--- src/rtl/eeprom_host_port_ctrl.sv ---
// Host-side byte port arbiter for the save EEPROM array: streams save images in,
// dumps the whole array out, and tracks whether the game has modified it.
module eeprom_host_port_ctrl #(
    parameter int ADDR_W = 13,
    parameter int DEPTH  = 8192
) (
    input  logic              clk,
    input  logic              reset,
    input  logic              load_valid,
    input  logic [ADDR_W-1:0] load_addr,
    input  logic [7:0]        load_data,
    output logic              load_ready,
    input  logic              dump_req,
    output logic              dump_valid,
    output logic [ADDR_W-1:0] dump_addr,
    output logic [7:0]        dump_data,
    input  logic              dump_ready,
    output logic              dump_done,
    input  logic              eeprom_we,
    output logic              dirty,
    output logic              busy,
    output logic              rom_we,
    output logic [ADDR_W-1:0] rom_address,
    output logic [7:0]        rom_wdata,
    input  logic [7:0]        rom_rdata
);

    typedef enum logic [2:0] {IDLE, D_ADDR, D_WAIT, D_SHOW, D_DONE} state_t;

    localparam logic [ADDR_W:0] LAST_IDX = (ADDR_W + 1)'(DEPTH - 1);

    state_t          state;
    logic            dump_pending;
    logic            wrote_during_dump;
    logic [ADDR_W:0] counter;
    logic [ADDR_W:0] counter_next;
    logic            in_dump;

    assign in_dump      = (state != IDLE);
    assign counter_next = counter + 1'b1;
    assign load_ready   = (state == IDLE) && !reset;
    assign busy         = (in_dump || dump_pending) && !reset;

    always_ff @(posedge clk) begin
        if (reset) begin
            state             <= IDLE;
            dump_pending      <= 1'b0;
            wrote_during_dump <= 1'b0;
            counter           <= '0;
            rom_we            <= 1'b0;
            rom_address       <= '0;
            rom_wdata         <= '0;
            dump_valid        <= 1'b0;
            dump_done         <= 1'b0;
            dump_data         <= '0;
            dump_addr         <= '0;
            dirty             <= 1'b0;
        end else begin
            rom_we    <= 1'b0;
            dump_done <= 1'b0;
            if (eeprom_we)
                dirty <= 1'b1;
            if (eeprom_we && in_dump)
                wrote_during_dump <= 1'b1;
            // NOTE: later non-blocking assignments in this block override these
            // defaults, so the dump-start clear beats a same-cycle dump_req.
            if (dump_req && !in_dump)
                dump_pending <= 1'b1;

            case (state)
                IDLE: begin
                    if (load_valid) begin
                        rom_we      <= 1'b1;
                        rom_address <= load_addr;
                        rom_wdata   <= load_data;
                    end else if (dump_pending) begin
                        counter           <= '0;
                        dump_pending      <= 1'b0;
                        wrote_during_dump <= 1'b0;
                        rom_address       <= '0;
                        state             <= D_ADDR;
                    end
                end
                D_ADDR: begin
                    // Address is already on the port since entry, giving the
                    // array its read cycle before D_SHOW captures the byte.
                    rom_address <= counter[ADDR_W-1:0];
                    state       <= D_WAIT;
                end
                D_WAIT: begin
                    dump_data  <= rom_rdata;
                    dump_addr  <= counter[ADDR_W-1:0];
                    dump_valid <= 1'b1;
                    state      <= D_SHOW;
                end
                D_SHOW: begin
                    if (dump_ready) begin
                        dump_valid <= 1'b0;
                        if (counter == LAST_IDX) begin
                            state <= D_DONE;
                        end else begin
                            counter     <= counter_next;
                            rom_address <= counter_next[ADDR_W-1:0];
                            state       <= D_ADDR;
                        end
                    end
                end
                D_DONE: begin
                    dump_done <= 1'b1;
                    dirty     <= wrote_during_dump || eeprom_we;
                    state     <= IDLE;
                end
                default: state <= IDLE;
            endcase
        end
    end

endmodule

--- config.mk ---
export PLATFORM = ihp-sg13g2
export DESIGN_NAME = eeprom_host_port_ctrl
export DESIGN_NICKNAME = d
export VERILOG_FILES = /design/src/rtl/eeprom_host_port_ctrl.sv
export SDC_FILE = /design/constraint.sdc
export NUM_CORES = 1
export LEC_CHECK = 0
export ABC_AREA = 0
export ABC_CLOCK_PERIOD_IN_PS = 4200
export BUFFER_PORTS_ARGS = -buffer_cell sg13g2_buf_4
export CAP_MARGIN = 20
export CORE_ASPECT_RATIO = 1.25
export CORE_UTILIZATION = 59
export DETAILED_ROUTE_END_ITERATION = 7
export GPL_TIMING_DRIVEN = 0
export PLACE_DENSITY = 0.92
export SYNTH_ARGS = -nofsm -noshare
export SYNTH_HDL_FRONTEND = slang
export SYNTH_SLANG_ARGS = --single-unit
--- constraint.sdc ---
create_clock -name clk -period 4.2 [get_ports clk]
set_clock_uncertainty 0.15 [all_clocks]
set_input_delay 0.84 -clock clk [delete_from_list [all_inputs] [get_ports clk]]
set_output_delay 0.84 -clock clk [all_outputs]
set_load 0.005 [all_outputs]
# After elaboration in Yosys (flattened, before gate mapping)

Cells that the tools add are included.

Input port bits: 35
Register bits after elaboration: 65
Output and inout bits: 48
Memory bits (read-only): 0
Memory bits (writable): 0
Memories kept: 0
Bits in latches: 0

Reductions and logical operators: 20
Bitwise gates (word level): 1
Add/sub/neg operators: 1
Magnitude comparators: 0
Shift operators: 0
Muxes and demuxes: 29
Equal/unequal tests: 10
Multipliers: 0
Div/mod/pow operators: 0

Operators with widths:

| kind                                                   | number |
|---|---|
| 2-to-1 mux 14 bit                                      | 4 |
| 2-to-1 mux 13 bit                                      | 4 |
| case mux 13 bit (3 select lines)                       | 1 |
| case mux 14 bit (2 select lines)                       | 1 |
| adder 14 x 1 -> 14 bit (second input constant)         | 1 |
| equality test 14 x 13 -> 1 bit (second input constant) | 1 |
| 2-to-1 mux 1 bit                                       | 13 |
| 2-to-1 mux 3 bit                                       | 4 |
| case mux 3 bit (4 select lines)                        | 1 |
| inequality test 2 bit (second input constant)          | 4 |
| equality test 3 x 2 -> 1 bit (second input constant)   | 2 |
| nonzero test 2 bit                                     | 3 |
| nonzero test 3 bit                                     | 2 |
| AND reduction 5 bit                                    | 1 |
| logical AND 1 bit                                      | 4 |
| AND reduction 2 bit                                    | 2 |
| AND reduction 4 bit                                    | 1 |
| equality test 3 x 1 -> 1 bit (second input constant)   | 1 |
| equality test 3 bit (second input constant)            | 1 |
| logical NOT 3 bit                                      | 1 |
| inequality test 3 bit (second input constant)          | 1 |
| AND reduction 3 bit                                    | 1 |
| logical NOT 1 bit                                      | 2 |
| logical OR 1 bit                                       | 2 |
| 3 further kinds                                        | 3 |

# Logic depth before layout (Yosys ltp)

Word-level depth: 7
Mapped depth: 9
Gate-level depth less buffers: 5

# Worst setup path after synthesis

OpenSTA, ideal clock, no wires.

Path kind: in2out
Start point: input port reset
End point: output port busy
Slack: 1.849 ns
Data arrival time: 1.361 ns
Buffers on the path: 3
Cell stages on the path: 4
Path through: buf_1 > buf_1 > buf_1 > nor2_1

Word-level cells in the longest chain between the ends: 2

Ends and longest elaborated chain:

| element           | RTL line | source |
|---|---|---|
| from (decl)       | 8        | `input logic reset,` |
| logical NOT 1 bit | 42       | `assign busy = (in_dump \|\| dump_pending) && !reset;` |
| logical AND 1 bit | 42       |  |
| to (decl)         | 21       | `output logic busy,` |

No other way between the ends.

# Worst setup path after layout

Start point: input port reset
End point: output port load_ready

Word-level cells in the longest chain between the ends: 2

Ends and longest elaborated chain:

| element           | RTL line | source |
|---|---|---|
| logical NOT 1 bit | 41       | `assign load_ready = (state == IDLE) && !reset;` |
| logical AND 1 bit | 41       |  |
| to (decl)         | 12       | `output logic load_ready,` |

No other way between the ends.

==> impl_results.md <==
- Run status: complete, but fails checks
- Violated checks: max-fanout violations
- FF/Latch Area: 3184 sq um
- Vias in the first global route: 3620
- Register share of total power: 0.550
- Primary flip-flop cell chosen by synthesis mapping: sg13g2_dfrbpq_1
- 1st-pass router iterations: 5
- Number of violations reported at the end of detailed-routing iteration 0: 436
- Final cell utilization of the core: 0.8286
- Max-slew headroom: 0.8307
- Area share of the leading cell type in the synthesized netlist: 0.5009
- Top area cells in the synthesized netlist: sg13g2_dfrbpq_1 50%, sg13g2_nand2_1 10%, sg13g2_a21oi_1 9.1%
- Area delta synth->final: 36.22%
- Fraction of power consumed by the clock network: 0.302
- Cell Count, Final, Fillers Out: 616
- Core outline area: 10450 sq um
- CTS resizes: 0
- Setup fix buffers added after clock tree synthesis: 0
- Max-fanout violation count: 1
- Vias: 3898
- Data required time of the critical path: 3210 ps
- Cts bufs inserted: 17
- Element type at the critical path end: output port
- Detail Placement HPWL: 12.35 mm
- Final total negative setup slack: 0 ps
- # fillers: 381
- Post-synthesis register bit count: 65
- Internal power: 1.298 mW
- Routed WL: 16.95 mm
- Logic gate share of total power: 0.147
- Total number of tap cells: 0
- Setup-violating endpoint count in the final report: 0
- Number of max-cap violations: 0
- Root cell of the clock tree: sg13g2_buf_4
- Leading area contributor after synthesis: sg13g2_dfrbpq_1
- Total net switching power: 0.3489 mW
- Area of combinational cells with multiple inputs: 2809 sq um
- Clock latency on the worst-skew pair: 330 ps
- DRT antenna net count: 0
- Fin. max-slew vios: 0
- Average wire per cell in the routed design: 27.52 microns
- Share of total power consumed by net switching: 0.2119
- Clock period minus final worst setup slack: 2959 ps
- Hold violation total from the final report: 0
- Post-route cell area: 8660 sq um
- Post-Syn Area: 6358 sq um
- Global placer's final weighted congestion: 0.5024
- First-pass GRT wire length: 25.66 mm
- Final routed DRC violation total: 0
- P_leak: 182.7 nW
- Aggregate global-route resource usage: 0.1253
- Area after DPL: 8187 sq um
- Fraction of final layout cells sized beyond drive strength 1: 0.1737
- Leading cell type in the layout, fill and taps excluded: sg13g2_nand2_1
- Pwr Density: 190.1 nW/um^2
- Unrepaired setup endpoints after global routing: no
- Worst min-delay path category: reg -> reg
- Antenna violations before repair: 0
- Vert. Die Dim: 151.1 microns
- Share of the yosys chip area belonging to registers: 0.5009
- Routed vias/inst: 6.328
- Peak ir drop on the vdd network: 2.244 mV
- Row count: 30
- I/O pins: 83
- Minimum hold slack: 131.9 ps
- Antenna cell count: 0
- Synthesized instance count: 413
- Worst Path Arrival: 1970 ps
- TritonCTS clock tree: built
- Share of the clock period used by the worst path after layout: 0.7045
- Clock input transition at the sequential cells of the worst setup and hold paths: 40 ps
- CP Max Fanout: 8
- Transition time at the pin with the least slew margin: 424.5 ps
- Crit path kind: in -> out
- Port Buffer Count: 81
- Number of clock sinks: 65
- Maximum number of pins on one net before global-route repair: 17
- Count of H-tree levels built during CTS: 4
- Highest attainable clock frequency: 0.3380 GHz
- Total gr overflow: 0
- Total number of yosys warnings: 1
- Final #Nets: 638
- Width of the chip: 127.8 microns
- Hold buffer count at CTS: 0
- Commonest cells after routing, fill and taps aside: 88 x sg13g2_nand2_1, 85 x sg13g2_buf_4, 65 x sg13g2_dfrbpq_1, 65 x sg13g2_tiehi, 64 x sg13g2_a21oi_1
- Buffer depth of the longest clock path: 2
- Mean Syn Cell Area: 15.39 sq um
- Starting density of the core: 0.6083
- Number of different library cells in the post-synthesis netlist: 30
- Critical path startpoint category: input port
- Placed cell count: 584
- DIE AREA: 19310 sq um
## registers in the layout, summed over array words and instances (netlist names)
signal             count
wrote_during_dump      1
rom_address           13
state                  3
dump_data              8
rom_wdata              8
rom_we                 1
dump_done              1
counter               14
dump_addr             13
dirty                  1
dump_pending           1
dump_valid             1
## worst paths after layout
kind               start  slack, ps  cells past startpoint        endpoint
max                reset       1240                      8      load_ready
min          counter[13]        130                      2     counter[13]
max reg2reg   counter[1]       2050                     12  rom_address[3]
min reg2reg  counter[13]        130                      2     counter[13]
## per-layer routing
metal,global-route usage,vias up,wire length [microns]
Metal1,-,1793,-
Metal2,0.3596,1785,8842
Metal3,0.1509,309,6048
Metal4,0.01938,11,1975
Metal5,0,-,86
## through the flow
stage | setup WS [ps] | power [mW]
2_1_floorplan | 1849 | 1.030
3_3_place_gp | 1557 | 1.124
3_5_place_dp | 1230 | 1.148
4_1_cts | 1224 | 1.645
5_1_grt | 1117 | 1.706
6_report | 1241 | 1.647
## cell type report
type                            count  area share
Tie cell                           65     0.05447
Clock buffer                       17     0.04525
Multi-Input combinational cell    305      0.3243
Buffer                             31     0.03436
Inverter                           11    0.006914
Sequential cell                    65      0.3677
Clock inverter                     15    0.009428
Timing Repair Buffer              107      0.1576
## cells by family (layout without fill, tap and decap cells)
group / Yosys count / after routing / share of synthesized area
xor+xnor: 7 / 7 / 0.01598
flops: 65 / 65 / 0.5009
mux: 6 / 6 / 0.01712
compound gates: 98 / 98 / 0.1484
other cells: 1 / 65 / 0.001142
buf+inv: 42 / 181 / 0.05622
simple gates: 194 / 194 / 0.2603
## Yosys cell counts (all sizes together) (5+ instances only)
cell type	n
a21o	10
a21oi	64
and2	6
and4	5
buf	31
dfrbpq	65
inv	11
mux2	6
nand2	88
nand2b	13
nand3	19
nand4	7
nor2	19
nor2b	6
nor3	19
o21ai	20
## power by group through the flow
stage	Sequential, mW	Clock, mW	Combinational [mW]
after floorplan	0.910	0	0.120
after global placement	0.912	0	0.212
after detailed placement	0.914	0	0.234
after CTS	0.906	0.500	0.239
after global routing	0.909	0.533	0.264
final	0.906	0.498	0.243
## worst max-delay path: stages
cell           delay (ps)
sg13g2_buf_1           70
sg13g2_buf_1          160
sg13g2_buf_1          150
sg13g2_buf_1          240
sg13g2_buf_1          150
sg13g2_buf_1          170
sg13g2_nor2_1          80
sg13g2_buf_4           90
No activity file was read; power rests on OpenSTA's default activity.
